File: config.mk
export PLATFORM = asap7
export DESIGN_NAME = image_load_sequencer
export DESIGN_NICKNAME = d
export VERILOG_FILES = /design/src/rtl/img_seq_pkg.sv /design/src/rtl/image_load_sequencer_pixel_packer.sv /design/src/rtl/image_load_sequencer.sv
export SDC_FILE = /design/constraint.sdc
export NUM_CORES = 1
export LEC_CHECK = 0
export BUFFER_PORTS_ARGS = -buffer_cell BUFx2_ASAP7_75t_R
export CAP_MARGIN = 5
export CELL_PAD_IN_SITES_DETAIL_PLACEMENT = 1
export CELL_PAD_IN_SITES_GLOBAL_PLACEMENT = 2
export CORE_ASPECT_RATIO = 1.4
export CORE_MARGIN = 3
export CORE_UTILIZATION = 43
export CORNER = TC
export DETAILED_ROUTE_END_ITERATION = 10
export GPL_ROUTABILITY_DRIVEN = 0
export PLACE_DENSITY_LB_ADDON = 0.3
export SLEW_MARGIN = 0
export SYNTH_ARGS = -nofsm -noshare
export SYNTH_HDL_FRONTEND = slang
export SYNTH_SLANG_ARGS = --single-unit
File: constraint.sdc
# times in ps, capacitances in fF
create_clock -name clk -period 770 [get_ports clk]
set_input_delay 154 -clock clk [delete_from_list [all_inputs] [get_ports clk]]
set_output_delay 154 -clock clk [all_outputs]
set_load 5 [all_outputs]
File: src/rtl/img_seq_pkg.sv
// Shared types and constants for the image-load sequencer.
// Derived image geometry is computed by constant functions.
package img_seq_pkg;

    typedef enum logic [2:0] {
        ST_INIT,
        ST_ISSUE,
        ST_STREAM,
        ST_WAIT_SWAP,
        ST_SHOW
    } state_t;

    localparam int SD_BLOCK_BYTES = 512;

    function automatic int img_bytes(input int w, input int h, input int bpp);
        return w * h * bpp;
    endfunction

    function automatic int nblk(input int w, input int h, input int bpp);
        return (img_bytes(w, h, bpp) + SD_BLOCK_BYTES - 1) / SD_BLOCK_BYTES;
    endfunction

    function automatic int stride(input int w, input int h, input int bpp);
        return nblk(w, h, bpp) * SD_BLOCK_BYTES;
    endfunction

endpackage

File: src/rtl/image_load_sequencer_pixel_packer.sv
// Packs an SD byte stream into BPP-byte pixels (big-endian for BPP=2)
// and tracks the frame-buffer pixel index of each emitted pixel.
module pixel_packer #(
    parameter int BPP = 2,
    parameter int AW  = 17
) (
    input  logic             clk,
    input  logic             reset_n,
    input  logic             clear,
    input  logic [7:0]       byte_data,
    input  logic             byte_valid,
    output logic [8*BPP-1:0] pixel,
    output logic             pixel_valid,
    output logic [AW-1:0]    addr
);

    logic [AW-1:0] count;

    if (BPP == 2) begin : g_two
        logic [7:0] hi;
        logic       phase;

        // Hold the first byte, emit {first, second} on the second byte
        always_ff @(posedge clk) begin
            if (!reset_n || clear) begin
                hi          <= 8'd0;
                phase       <= 1'b0;
                pixel       <= '0;
                pixel_valid <= 1'b0;
                addr        <= '0;
                count       <= '0;
            end else begin
                pixel_valid <= 1'b0;
                if (byte_valid) begin
                    if (!phase) begin
                        hi    <= byte_data;
                        phase <= 1'b1;
                    end else begin
                        phase       <= 1'b0;
                        pixel       <= {hi, byte_data};
                        pixel_valid <= 1'b1;
                        addr        <= count;
                        count       <= count + 1'b1;
                    end
                end
            end
        end
    end else begin : g_one
        // Every byte is a complete pixel
        always_ff @(posedge clk) begin
            if (!reset_n || clear) begin
                pixel       <= '0;
                pixel_valid <= 1'b0;
                addr        <= '0;
                count       <= '0;
            end else begin
                pixel_valid <= 1'b0;
                if (byte_valid) begin
                    pixel       <= byte_data;
                    pixel_valid <= 1'b1;
                    addr        <= count;
                    count       <= count + 1'b1;
                end
            end
        end
    end

endmodule

File: src/rtl/image_load_sequencer.sv
// Streams images from SD into the back frame-buffer bank and swaps
// banks at frame start; handles next/prev/slideshow and load timeouts.
module image_load_sequencer
    import img_seq_pkg::*;
#(
    parameter int          IMG_W        = 320,
    parameter int          IMG_H        = 240,
    parameter int          BPP          = 2,
    parameter int          NUM_IMAGES   = 16,
    parameter logic [31:0] BASE_ADDR    = 32'd0,
    parameter int          SLIDE_FRAMES = 300,
    parameter int          TIMEOUT      = 1_000_000,
    localparam int         PIXELS       = IMG_W * IMG_H,
    localparam int         AW           = (PIXELS > 1) ? $clog2(PIXELS) : 1,
    localparam int         IW           = (NUM_IMAGES > 1) ? $clog2(NUM_IMAGES) : 1
) (
    input  logic             clk,
    input  logic             reset_n,
    input  logic             btn_next,
    input  logic             btn_prev,
    input  logic             slide_en,
    input  logic             frame_start,
    input  logic             sd_busy,
    input  logic             sd_valid,
    input  logic [7:0]       sd_data,
    input  logic             sd_read_done,
    output logic             sd_start_read,
    output logic [31:0]      sd_read_addr,
    output logic             fb_we,
    output logic             fb_wbank,
    output logic [AW-1:0]    fb_waddr,
    output logic [8*BPP-1:0] fb_wdata,
    output logic             disp_bank,
    output logic [IW-1:0]    image_index,
    output logic             loading,
    output logic             load_error
);

    localparam logic [31:0] IMG_BYTES_C = 32'(img_bytes(IMG_W, IMG_H, BPP));
    localparam logic [31:0] LAST_BLK    = 32'(nblk(IMG_W, IMG_H, BPP) - 1);
    localparam logic [31:0] STRIDE_C    = 32'(stride(IMG_W, IMG_H, BPP));
    localparam logic [31:0] BLK_BYTES_C = 32'(SD_BLOCK_BYTES);
    localparam logic [31:0] TIMEOUT_C   = 32'(TIMEOUT);
    localparam logic [31:0] SLIDE_C     = 32'(SLIDE_FRAMES);
    localparam logic [IW-1:0] LAST_IDX  = IW'(NUM_IMAGES - 1);

    state_t        state;
    logic [IW-1:0] index;
    logic [IW-1:0] prev_index;
    logic [31:0]   blk;
    logic [31:0]   byte_cnt;
    logic [31:0]   idle_cnt;
    logic [31:0]   slide_cnt;

    logic          go_next;
    logic          go_prev;
    logic          slide_adv;
    logic          go_load;
    logic          timed_out;
    logic [IW-1:0] target_idx;
    logic          pack_valid;
    logic          pack_clear;

    assign image_index = index;
    assign fb_wbank    = ~disp_bank;

    // Decode user/slideshow actions, timeout and packer controls
    always_comb begin
        go_next    = btn_next & ~btn_prev;
        go_prev    = btn_prev & ~btn_next;
        slide_adv  = slide_en && frame_start
                     && ((slide_cnt + 32'd1) >= SLIDE_C);
        go_load    = (state == ST_SHOW) && (go_next || go_prev || slide_adv);
        target_idx = (index == LAST_IDX) ? '0 : index + 1'b1;
        if (go_prev) begin
            target_idx = (index == '0) ? LAST_IDX : index - 1'b1;
        end
        timed_out  = !sd_valid && ((idle_cnt + 32'd1) >= TIMEOUT_C);
        pack_valid = (state == ST_STREAM) && sd_valid
                     && (byte_cnt < IMG_BYTES_C);
        pack_clear = go_load || ((state == ST_INIT) && !sd_busy);
    end

    // Main sequencer FSM with registered outputs
    always_ff @(posedge clk) begin
        if (!reset_n) begin
            state         <= ST_INIT;
            index         <= '0;
            prev_index    <= '0;
            blk           <= 32'd0;
            byte_cnt      <= 32'd0;
            idle_cnt      <= 32'd0;
            slide_cnt     <= 32'd0;
            sd_start_read <= 1'b0;
            sd_read_addr  <= 32'd0;
            disp_bank     <= 1'b0;
            loading       <= 1'b0;
            load_error    <= 1'b0;
        end else begin
            sd_start_read <= 1'b0;
            case (state)
                ST_INIT: begin
                    if (!sd_busy) begin
                        state      <= ST_ISSUE;
                        index      <= '0;
                        prev_index <= '0;
                        blk        <= 32'd0;
                        byte_cnt   <= 32'd0;
                        loading    <= 1'b1;
                    end
                end
                ST_ISSUE: begin
                    if (!sd_busy) begin
                        sd_start_read <= 1'b1;
                        sd_read_addr  <= BASE_ADDR
                                         + 32'(index) * STRIDE_C
                                         + blk * BLK_BYTES_C;
                        idle_cnt      <= 32'd0;
                        state         <= ST_STREAM;
                    end
                end
                ST_STREAM: begin
                    if (sd_valid) begin
                        byte_cnt <= byte_cnt + 32'd1;
                    end
                    if (sd_read_done) begin
                        idle_cnt <= 32'd0;
                        if (blk == LAST_BLK) begin
                            state <= ST_WAIT_SWAP;
                        end else begin
                            blk   <= blk + 32'd1;
                            state <= ST_ISSUE;
                        end
                    end else if (timed_out) begin
                        load_error <= 1'b1;
                        index      <= prev_index;
                        idle_cnt   <= 32'd0;
                        loading    <= 1'b0;
                        state      <= ST_SHOW;
                    end else if (sd_valid) begin
                        idle_cnt <= 32'd0;
                    end else begin
                        idle_cnt <= idle_cnt + 32'd1;
                    end
                end
                ST_WAIT_SWAP: begin
                    if (frame_start) begin
                        disp_bank  <= ~disp_bank;
                        load_error <= 1'b0;
                        loading    <= 1'b0;
                        state      <= ST_SHOW;
                    end
                end
                ST_SHOW: begin
                    if (go_load) begin
                        prev_index <= index;
                        index      <= target_idx;
                        blk        <= 32'd0;
                        byte_cnt   <= 32'd0;
                        slide_cnt  <= 32'd0;
                        loading    <= 1'b1;
                        state      <= ST_ISSUE;
                    end else if (!slide_en) begin
                        slide_cnt <= 32'd0;
                    end else if (frame_start) begin
                        slide_cnt <= slide_cnt + 32'd1;
                    end
                end
                default: begin
                    state <= ST_INIT;
                end
            endcase
        end
    end

    pixel_packer #(
        .BPP (BPP),
        .AW  (AW)
    ) u_packer (
        .clk         (clk),
        .reset_n     (reset_n),
        .clear       (pack_clear),
        .byte_data   (sd_data),
        .byte_valid  (pack_valid),
        .pixel       (fb_wdata),
        .pixel_valid (fb_we),
        .addr        (fb_waddr)
    );

endmodule

# After elaboration in Yosys (flattened, before gate mapping)
# Cells that the tools add are included.
# Widths: inputs -> output; s select.
[op_classes]
n_addsub = 8
mul = 1
n_lt_le_gt_ge = 3
eq_ne = 17
mux = 44
n_bitwise = 8
n_reduce_logical = 36
[op_table]
columns = ["op", "count"]
rows = [
  ["$mux 32", 11],
  ["$pmux 32 s3", 2],
  ["$add 32x1->32 const B", 4],
  ["$pmux 32 s2", 1],
  ["$add 22x32->32", 1],
  ["$eq 32x9->1 const B", 1],
  ["$ge 32x20->1 const B", 1],
  ["$ge 32x9->1 const B", 1],
  ["$lt 32x18->1 const B", 1],
  ["$mux 4", 8],
  ["$mux 3", 6],
  ["$ne 2x2->1 const B", 9],
  ["$add 17x1->17 const B", 1],
  ["$pmux 3 s5", 1],
  ["$reduce_and 5->1", 3],
  ["$reduce_and 2->1", 7],
  ["$pmux 4 s3", 1],
  ["$mul 4x7->11 const B", 1],
  ["$mux 1", 10],
  ["$pmux 4 s2", 1],
  ["$reduce_and 4->1", 2],
  ["$logic_and 1x1->1", 7],
  ["$eq 3x2->1 const B", 2],
  ["$not 1->1", 6],
  ["21 further kinds", 29],
]
[word_totals]
regBits = 235
input_bits = 17
out_inout_bits = 75

# Logic depth before layout (Yosys ltp)
# Gate-level depths: netlist of run 1.
[logic_depth]
ltp_word = 8
depth_mapped = 14
depth_no_buf = 11

# By module
# A second synthesis of run 1 with hierarchy kept.
[unflattened]
cells_unflattened = 1379
hier_area_um2 = 171.344
[by_module_without_submodules]
columns = ["mod", "n_inst", "cells_each", "area_per_inst_um2", "seq_area_each_um2"]
rows = [
  ["image_load_sequencer", 1, 1109, 135.259, 44.906],
  ["pixel_packer", 1, 270, 36.086, 17.496],
]

# Worst setup path before layout of run 1
# Ideal clock, no wire load.
[synth_path]
path_kind = "register -> register"
startpoint = "register slide_cnt[1]"
endpoint = "register byte_cnt[29]"
setup_time_ps = 20.5
arrival_ps = 489.6
required_time_ps = 749.5
path_slack_ps = 260.0
stages_incl_launch_ff = 14
path_buffers = 4
synth_period_minus_slack_ps = 510.0
path_cell_list = "DFFHQNx1 > OR4x1 > BUFx3 > OR4x1 > BUFx6f > OR4x1 > AO22x1 > OR5x1 > OR4x1 > BUFx6f > AND3x2 > BUFx6f > OR4x1 > NAND2x2"
[synth_via]
elab_chain_cells = 7
[synth_lines]
columns = ["element", "line", "source"]
rows = [
  ["start, declared", "image_load_sequencer.sv:53", "logic [31:0] slide_cnt;"],
  ["start signal, assigned", "image_load_sequencer.sv:166", "slide_cnt <= slide_cnt + 32'd1;"],
  ["$add 32x1->32", "image_load_sequencer.sv:72", "&& ((slide_cnt + 32'd1) >= SLIDE_C);"],
  ["$ge 32x9->1", "image_load_sequencer.sv:72", ""],
  ["$logic_and 1x1->1", "image_load_sequencer.sv:72", ""],
  ["$logic_or 1x1->1", "image_load_sequencer.sv:73", "go_load = (state == ST_SHOW) && (go_next || go_prev || slide_adv);"],
  ["$logic_and 1x1->1", "image_load_sequencer.sv:73", ""],
  ["$ne 2x2->1 (no line)", "n/a", ""],
  ["$reduce_and 4->1 (no line)", "n/a", ""],
  ["end signal, assigned", "image_load_sequencer.sv:124", "byte_cnt <= byte_cnt + 32'd1;"],
  ["end, declared", "image_load_sequencer.sv:51", "logic [31:0] byte_cnt;"],
]
# Every way passes these cells.
# A chain may end at the register's enable or synchronous reset.

# Final worst setup path of run 1
[layout_path]
startpoint = "register slide_cnt[0]"
endpoint = "register byte_cnt[4]"
# Same word-level chain as after synthesis.

==> results of run 1 <==
-- where the power goes --
group | internal [W] | switching, W
registers | 0.000359 | 0.0000142
clock network | 0.000164 | 0.000123
logic | 0.000160 | 0.000240
total | 0.000684 | 0.000378
-- metal layers --
| layer | GRT usage [%] | routed length [µm] | up-vias |
|---|---|---|---|
| M5 | 1.12 | 80 | 0 |
| M4 | 1.28 | 224 | 59 |
| M1 | - | - | 5358 |
| M7 | 0 | 0 | - |
| M6 | 0 | 0 | 0 |
| M2 | 14.8 | 1700 | 7502 |
| M3 | 14.9 | 2180 | 426 |
-- state kept, by name, indices dropped and copies added, names as in the netlist, 8 cells and up --
signal and flops:
sd_read_addr 23, slide_cnt 32, u_packer.addr 17, blk 32, byte_cnt 32, u_packer.pixel 16
u_packer.count 17, idle_cnt 20, u_packer.g_two.hi 8
-- cell type report --
cell class | count | area, µm² | share of cell area, %
Tie cell | 9 | 0.394 | 0.203
Clock buffer | 20 | 5.86 | 3.03
Timing Repair Buffer | 94 | 7.16 | 3.70
Tap cell | 178 | 5.19 | 2.68
Inverter | 192 | 8.40 | 4.34
Clock inverter | 3 | 0.262 | 0.136
Sequential cell | 214 | 62.4 | 32.2
Multi-Input combinational cell | 997 | 104 | 53.7
-- metrics by stage --
stage / power [W] / setup WS [ps]
floorplan: 0.000751 / 260
global route: 0.00110 / 130
detailed placement: 0.000787 / 150
CTS: 0.00107 / 152
global placement: 0.000785 / 156
finish: 0.00106 / 149
-- synthesized netlist by cell type, types with 3 or more instances --
master,number
OR3x1,92
BUFx2,108
OR2x2,46
NOR3x1,7
AOI211x1,9
AO221x1,6
OR4x1,50
OR5x1,25
OAI21x1,42
XOR2x2,12
AO211x2,3
DFFHQNx1,214
OA31x2,4
AO32x1,33
AOI21x1,15
AND3x1,91
AOI22x1,4
OA21x2,57
AO22x1,4
XNOR2x2,36
MAJx2,3
AND4x1,43
AO21x1,111
AND2x2,63
AO31x2,3
OA211x2,86
BUFx3,8
BUFx6f,4
NAND2x1,48
INVx1,192
AND5x1,19
NOR2x1,69
OAI22x1,3
-- critical path: stages, from the launching register on --
cell	delay (ps)
DFFHQNx1	75
OR4x1	68
OR4x1	87
OR2x2	50
XNOR2x2	33
AND5x1	41
AND4x2	48
OR3x1	114
OA21x2	55
AO32x1	26
-- final timing paths --
path	depth (start not counted)	startpoint	slack (ps)	end
worst max register to register	9	slide_cnt[0]	149	byte_cnt[4]
worst max-delay path	9	slide_cnt[0]	149	byte_cnt[4]
worst min-delay path	1	byte_cnt[10]	54	byte_cnt[10]
worst min register to register	1	byte_cnt[10]	54	byte_cnt[10]
-- logic make-up (layout without fill, tap and decap cells) --
logic type      count (synthesis)  after routing
compound gates                386            386
xor+xnor                       48             48
buf+inv                       312            309
other cells                     1              9
flops                         214            214
fa+ha+maj                       4              4
simple gates                  559            559
==> impl_metrics.tcl, run 1 <==
set metrics [dict create \
    outcome "complete, no violations" \
    whs_ps 53.6 \
    worstSetupPathType "flip-flop to flip-flop" \
    drc 0 \
    stdcell_count 1707 \
    drv_cap 0 \
    syn_area_per_cell_um2 0.121 \
    ctsHtreeMaxLevel 1 \
    post-place-cells 1684 \
    avgViaCountPerCell 7.82 \
    post_cts_hold_buffer_count 0 \
    async_flop_share_pct 0 \
    layout_commonest_cell "DFFHQNx1" \
    leakage_nw 187 \
    tightestPinTransition_ps 241 \
    yosys.area_share.simple_pct 28.5 \
    die-area_um2 716 \
    cts_made_buffers 14 \
    die_x_um 23.5 \
    period_needed_ps 621 \
    ios 92 \
    die_y_um 30.5 \
    hold_viol_final 0 \
    syn_to_final_growth_pct 5.25 \
    endpoint_kind "flip-flop" \
    vdd_ir_drop_max_v 0.00246 \
    vias 13300 \
    clock_latency_ps 85 \
    post-route-period-util_pct 80.6 \
    power_density_nw_per_um2 5480 \
    clk_pin_slew_ps 17 \
    placed_area_um2 188 \
    cts_tree "done" \
    grt.total_usage_pct 6.73 \
    ctsResizeCount 0 \
    grt_pass1_vias 12700 \
    num-nets-final 1540 \
    start_util_pct 43.9 \
    syn_area_um2 184 \
    port_buffers 82 \
    drt_iter0_drc 309 \
    yosysTopAreaCellShare_pct 33.9 \
    ys_top_cells_by_area "DFFHQNx1 (34%), OA211x2 (5.5%), AO21x1 (5.3%)" \
    slew_headroom_pct 24.7 \
    rsz0062_at_grt "no" \
    fin_skew_ps 9.47 \
    cts_setup_buffers 0 \
    final_cell_mix "DFFHQNx1 (214), INVx1 (192), AO21x1 (111), OR3x1 (92), AND3x1 (91)" \
    overflow 0 \
    tns_ps 0 \
    finalWirelength_um 4180 \
    antenna_left 0 \
    yosysWarnings 1 \
    synth_comb_area_leader "simple AND/OR/NAND/NOR gates" \
    rows 89 \
    syn_inst 1524 \
    crit_required_ps 840 \
    synth-xor-area-share_pct 4.18 \
    arrival_ps 691 \
    cts-root-buf "BUFx8" \
    first_pass_iters 4 \
    fin_util_pct 46.2 \
    fillers 2779 \
    yosys.area_share.adder_pct 0.325 \
    cp_max_fo 28 \
    grt_max_degree 71 \
    dp.final_hpwl_um 2970 \
    synth-compound-area-share_pct 23.5 \
    wl_per_cell_um 2.45 \
    setup_viol 0 \
    antenna_cells 0 \
    grt_pass1_wl_um 6550 \
    synth_top_area_cell "DFFHQNx1" \
    hp-class "flip-flop to flip-flop" \
    final_design_area_no_fill_um2 194 \
    max_freq_mhz 1610 \
    synth_cell_type_count 43 \
    core_area_um2 419 \
    layout-drive-gt1-share_pct 28.8 \
    clockBufferDepth 3 \
    ys_ff_latch 214 \
    maxSlewViolCount 0 \
    synthFlopType "DFFHQNx1" \
    synth_seq_area_share_pct 33.9 \
    cts_sinks 214 \
    start_kind "flip-flop" \
]
No activity file was read; power rests on OpenSTA's default activity.
==> run 2, diff against run 1 <==
--- a/config.mk
+++ b/config.mk
@@ -11,7 +11,7 @@
 export CELL_PAD_IN_SITES_GLOBAL_PLACEMENT = 2
 export CORE_ASPECT_RATIO = 1.4
 export CORE_MARGIN = 3
-export CORE_UTILIZATION = 43
+export CORE_UTILIZATION = 40
 export CORNER = TC
 export DETAILED_ROUTE_END_ITERATION = 10
 export GPL_ROUTABILITY_DRIVEN = 0
==> constraint.sdc (replaced) <==
# times in ps, capacitances in fF
create_clock -name clk -period 640 [get_ports clk]
set_input_delay 128 -clock clk [delete_from_list [all_inputs] [get_ports clk]]
set_output_delay 128 -clock clk [all_outputs]
set_load 5 [all_outputs]
==> impl_metrics.tcl, run 2 (synthesized netlist as in run 1, its figures left out) <==
set metrics [dict create \
    outcome "complete, no violations" \
    wl_per_cell_um 2.46 \
    tns_ps 0 \
    clockBufferDepth 3 \
    hp-class "flip-flop to flip-flop" \
    port_buffers 82 \
    start_util_pct 40.5 \
    layout-drive-gt1-share_pct 29.3 \
    avgViaCountPerCell 7.73 \
    tightestPinTransition_ps 228 \
    rsz0062_at_grt "no" \
    fillers 2905 \
    cts_sinks 214 \
    ctsHtreeMaxLevel 1 \
    cp_slowest_cell "OR4x1" \
    final_cell_mix "DFFHQNx1 (214), INVx1 (192), AO21x1 (111), OR3x1 (92), AND3x1 (91)" \
    slew_headroom_pct 28.7 \
    arrival_ps 633 \
    cts_setup_buffers 0 \
    cts-root-buf "BUFx8" \
    crit_required_ps 706 \
    start_kind "flip-flop" \
    power_density_nw_per_um2 6440 \
    cts_tree "done" \
    fin_util_pct 42.7 \
    syn_to_final_growth_pct 5.54 \
    setup_viol 0 \
    whs_ps 53.9 \
    num-nets-final 1550 \
    layout_commonest_cell "DFFHQNx1" \
    grt_pass1_wl_um 6690 \
    post-route-period-util_pct 88.5 \
    grt_max_degree 60 \
    drc 0 \
    period_needed_ps 567 \
    die_y_um 31.4 \
    die-area_um2 757 \
    biggestRegsByFlops "blk (32), byte_cnt (32), slide_cnt (32)" \
    max_freq_mhz 1760 \
    vdd_ir_drop_max_v 0.00193 \
    hold_viol_final 0 \
    final-seq-area_um2 62.4 \
    post_cts_hold_buffer_count 0 \
    path_buf_inv 1 \
    grt_pass1_vias 12800 \
    grt.total_usage_pct 6.50 \
    cp_max_fo 49 \
    cpPeakStageDelay_ps 74 \
    finalWirelength_um 4250 \
    antenna_left 0 \
    drt_iter0_drc 325 \
    overflow 0 \
    ctsResizeCount 0 \
    vias 13300 \
    die_x_um 24.1 \
    endpoint_kind "flip-flop" \
    dp.final_hpwl_um 3060 \
    clock_latency_ps 84 \
    fin_skew_ps 8.08 \
    rows 93 \
    antenna_cells 0 \
    leakage_nw 187 \
    maxSlewViolCount 0 \
    core_area_um2 454 \
    worstSetupPathType "flip-flop to flip-flop" \
    cts_made_buffers 14 \
    cpLargestDelayFamily "simple AND/OR/NAND/NOR gates" \
    drv_cap 0 \
    path_cells "OR4x1 -> OR4x1 -> OR4x1 -> AOI22x1 -> AND5x1 -> AND4x2 -> OA31x2 -> BUFx6f -> AND3x1" \
    clk_pin_slew_ps 17 \
    first_pass_iters 4 \
    ios 92 \
    multiInputGateArea_um2 104 \
    crit_top_cell "OR4x1" \
]
run 2: cell types whose count changed in the layout (fill, tap and decap cells not counted), moves of 2 or more:
| cell | previous run | this run |
|---|---|---|
| BUFx3 | 11 | 21 |
| INVx5 | 0 | 3 |
| BUFx10 | 3 | 1 |
| BUFx24 | 2 | 0 |
run 2: final timing paths:
kind	from	end	slack, ps	cells after the start
max reg2reg	slide_cnt[0]	u_packer.g_two.phase	73	9
max	slide_cnt[0]	u_packer.g_two.phase	73	9
min	byte_cnt[10]	byte_cnt[10]	54	1
min reg2reg	byte_cnt[10]	byte_cnt[10]	54	1
run 2: metal layers:
layer	wire [µm]	up-vias	GRT usage, %
M4	264	68	1.34
M3	2190	440	14.3
M1	-	5379	-
M7	0	-	0
M6	0	0	0
M2	1690	7455	14.1
M5	105	0	1.34
run 2: worst reg2reg max path, delay by kind of cell (launching register included):
kind	cells	stage delay (ps)
DFF	1	74
buffers and inverters	1	36
and+or+nand+nor	6	365
AOI/OAI and AO/OA	2	77
run 2: power breakdown:
| group | switching [W] | internal (W) | total (W) |
|---|---|---|---|
| clock network | 0.000152 | 0.000161 | 0.000313 |
| registers | 0.0000187 | 0.000432 | 0.000451 |
| logic | 0.000290 | 0.000196 | 0.000486 |
run 2: cell type report:
type / instances / area share, %
inverter: 192 / 4.33
multi-input combinational: 997 / 53.5
timing repair buffer: 104 / 4.14
clock inverter: 6 / 0.398
tie: 9 / 0.203
tap: 186 / 2.79
sequential: 214 / 32.1
clock buffer: 18 / 2.46
run 2: metrics by stage:
step | std cells | total power (W) | area (µm²) | setup slack, ps
3_5_place_dp | 1702 | 0.000954 | 189 | 77.6
3_3_place_gp | 1702 | 0.000951 | 189 | 83.7
6_report | 1726 | 0.00125 | 194 | 73.3
5_1_grt | 1726 | 0.00129 | 194 | 56.7
4_1_cts | 1726 | 0.00126 | 194 | 77.9
2_1_floorplan | 1532 | 0.000903 | 184 | 130
==> run 3, diff against run 2 <==
--- a/config.mk
+++ b/config.mk
@@ -16,6 +16,7 @@
 export DETAILED_ROUTE_END_ITERATION = 10
 export GPL_ROUTABILITY_DRIVEN = 0
 export PLACE_DENSITY_LB_ADDON = 0.3
+export RECOVER_POWER = 50
 export SLEW_MARGIN = 0
 export SYNTH_ARGS = -nofsm -noshare
 export SYNTH_HDL_FRONTEND = slang
==> impl_metrics.tcl, run 3 (synthesized netlist as in run 1, its figures left out) <==
set metrics [dict create \
    start_util_pct 40.5 \
    final_cell_mix "DFFHQNx1 (214), INVx1 (192), AO21x1 (111), OR3x1 (92), AND3x1 (91)" \
    tightestPinTransition_ps 228 \
    post_cts_hold_buffer_count 0 \
    min_to "byte_cnt[10]" \
    antenna_left 0 \
    hold_start "byte_cnt[10]" \
    wl_per_cell_um 2.46 \
    leakage_nw 187 \
    ctsResizeCount 0 \
    setup_viol 0 \
    cts_made_buffers 14 \
    dr_wl_m3_um 2190 \
    cp_max_fo 49 \
    path_cells "OR4x1 -> OR4x1 -> OR4x1 -> AOI22x1 -> AND5x1 -> AND4x2 -> OA31x2 -> BUFx6f -> AND3x1" \
    start_kind "flip-flop" \
    clockBufferDepth 3 \
    drt_iter0_drc 322 \
    cpPeakStageDelay_ps 74 \
    ios 92 \
    fin_util_pct 42.7 \
    layout-drive-gt1-share_pct 29.3 \
    worstSetupPathType "flip-flop to flip-flop" \
    max_freq_mhz 1760 \
    rsz0062_at_grt "no" \
    vdd_ir_drop_max_v 0.00193 \
    hp-class "flip-flop to flip-flop" \
    fin_skew_ps 8.08 \
    slew_headroom_pct 28.7 \
    syn_to_final_growth_pct 5.51 \
    hold_viol_final 0 \
    endpoint_kind "flip-flop" \
    period_needed_ps 567 \
    biggestRegsByFlops "blk (32), byte_cnt (32), slide_cnt (32)" \
    arrival_ps 633 \
    finalWirelength_um 4250 \
    r2r_setup_slack_ps 73 \
    clock_latency_ps 84 \
    vias 13300 \
    die-area_um2 757 \
    maxSlewViolCount 0 \
    first_pass_iters 4 \
    wl_m4_um 264 \
    grt_pass1_vias 12800 \
    overflow 0 \
    clk_pin_slew_ps 17 \
    r2r-end "u_packer.g_two.phase" \
    crit_required_ps 706 \
    wl_m2_um 1690 \
    die_x_um 24.1 \
    r2r_cells 9 \
    rows 93 \
    cts-root-buf "BUFx8" \
    cts_sinks 214 \
    ctsHtreeMaxLevel 1 \
    cp.depth 9 \
    post-route-period-util_pct 88.5 \
    holdPathStages 1 \
    grt.total_usage_pct 6.50 \
    die_y_um 31.4 \
    cts_tree "done" \
    grt_max_degree 60 \
    cts_setup_buffers 0 \
    dp.final_hpwl_um 3060 \
    outcome "complete, no violations" \
    crit_top_cell "OR4x1" \
    layout_commonest_cell "DFFHQNx1" \
    grt_pass1_wl_um 6690 \
    power_density_nw_per_um2 6440 \
    avgViaCountPerCell 7.73 \
    cpLargestDelayFamily "simple AND/OR/NAND/NOR gates" \
    reg2reg_from "slide_cnt[0]" \
    antenna_cells 0 \
    core_area_um2 454 \
    drc 0 \
    drv_cap 0 \
    num-nets-final 1550 \
    path_buf_inv 1 \
    cp_slowest_cell "OR4x1" \
    port_buffers 82 \
    tns_ps 0 \
]
==> run 3: worst register-to-register path, delay by kind of cell (launching register included) <==
family	cells	stage delay (ps)
DFF	1	74
AOI/OAI and AO/OA	2	77
buffers and inverters	1	36
and+or+nand+nor	6	365
==> run 3: through the flow <==
stage / area (µm²) / std cells / worst slack, ps / power (W) / hold WS [ps]
floorplan: 184 / 1532 / 130 / 0.000903 / 51.2
global placement: 189 / 1702 / 83.7 / 0.000951 / 53.5
detailed placement: 189 / 1702 / 77.6 / 0.000954 / 53.2
CTS: 194 / 1726 / 77.9 / 0.00126 / 53.9
global route: 194 / 1726 / 56.7 / 0.00129 / 56.2
finish: 194 / 1726 / 73.3 / 0.00125 / 53.9
==> run 3: routing by layer <==
metal / share of wire (%) / track usage [%]
M7: 0 / 0
M6: 0 / 0
M5: 2.5 / 1.34
M4: 6.2 / 1.34
M3: 52 / 14.3
M2: 40 / 14.1
==> run 3: how the worst max path moves through the flow <==
stage / from / endpoint / slack, ps
3_3_place_gp: slide_cnt[0] / byte_cnt[28] / 84
4_1_cts: slide_cnt[0] / blk[21] / 78
2_1_floorplan: slide_cnt[1] / byte_cnt[29] / 130
3_5_place_dp: slide_cnt[0] / blk[21] / 78
5_1_grt: slide_cnt[0] / u_packer.g_two.phase / 57
6_report: slide_cnt[0] / u_packer.g_two.phase / 73
==> run 3: final cells by class <==
type                            instances  area, µm²
Clock buffer                           18       4.77
Clock inverter                          6      0.773
Sequential cell                       214       62.4
Inverter                              192       8.40
Tap cell                              186       5.42
Timing Repair Buffer                  104       7.98
Multi-Input combinational cell        997        104
Fill cell                            2907        260
Tie cell                                9      0.394
==> run 3: power breakdown <==
| part | total (W) | leakage, nW | internal (W) | switching, W |
|---|---|---|---|---|
| Clock | 0.000313 | 8.05 | 0.000161 | 0.000152 |
| Sequential | 0.000451 | 46.9 | 0.000432 | 0.0000186 |
| Combinational | 0.000486 | 132 | 0.000196 | 0.000290 |
| Total | 0.00125 | 187 | 0.000789 | 0.000460 |
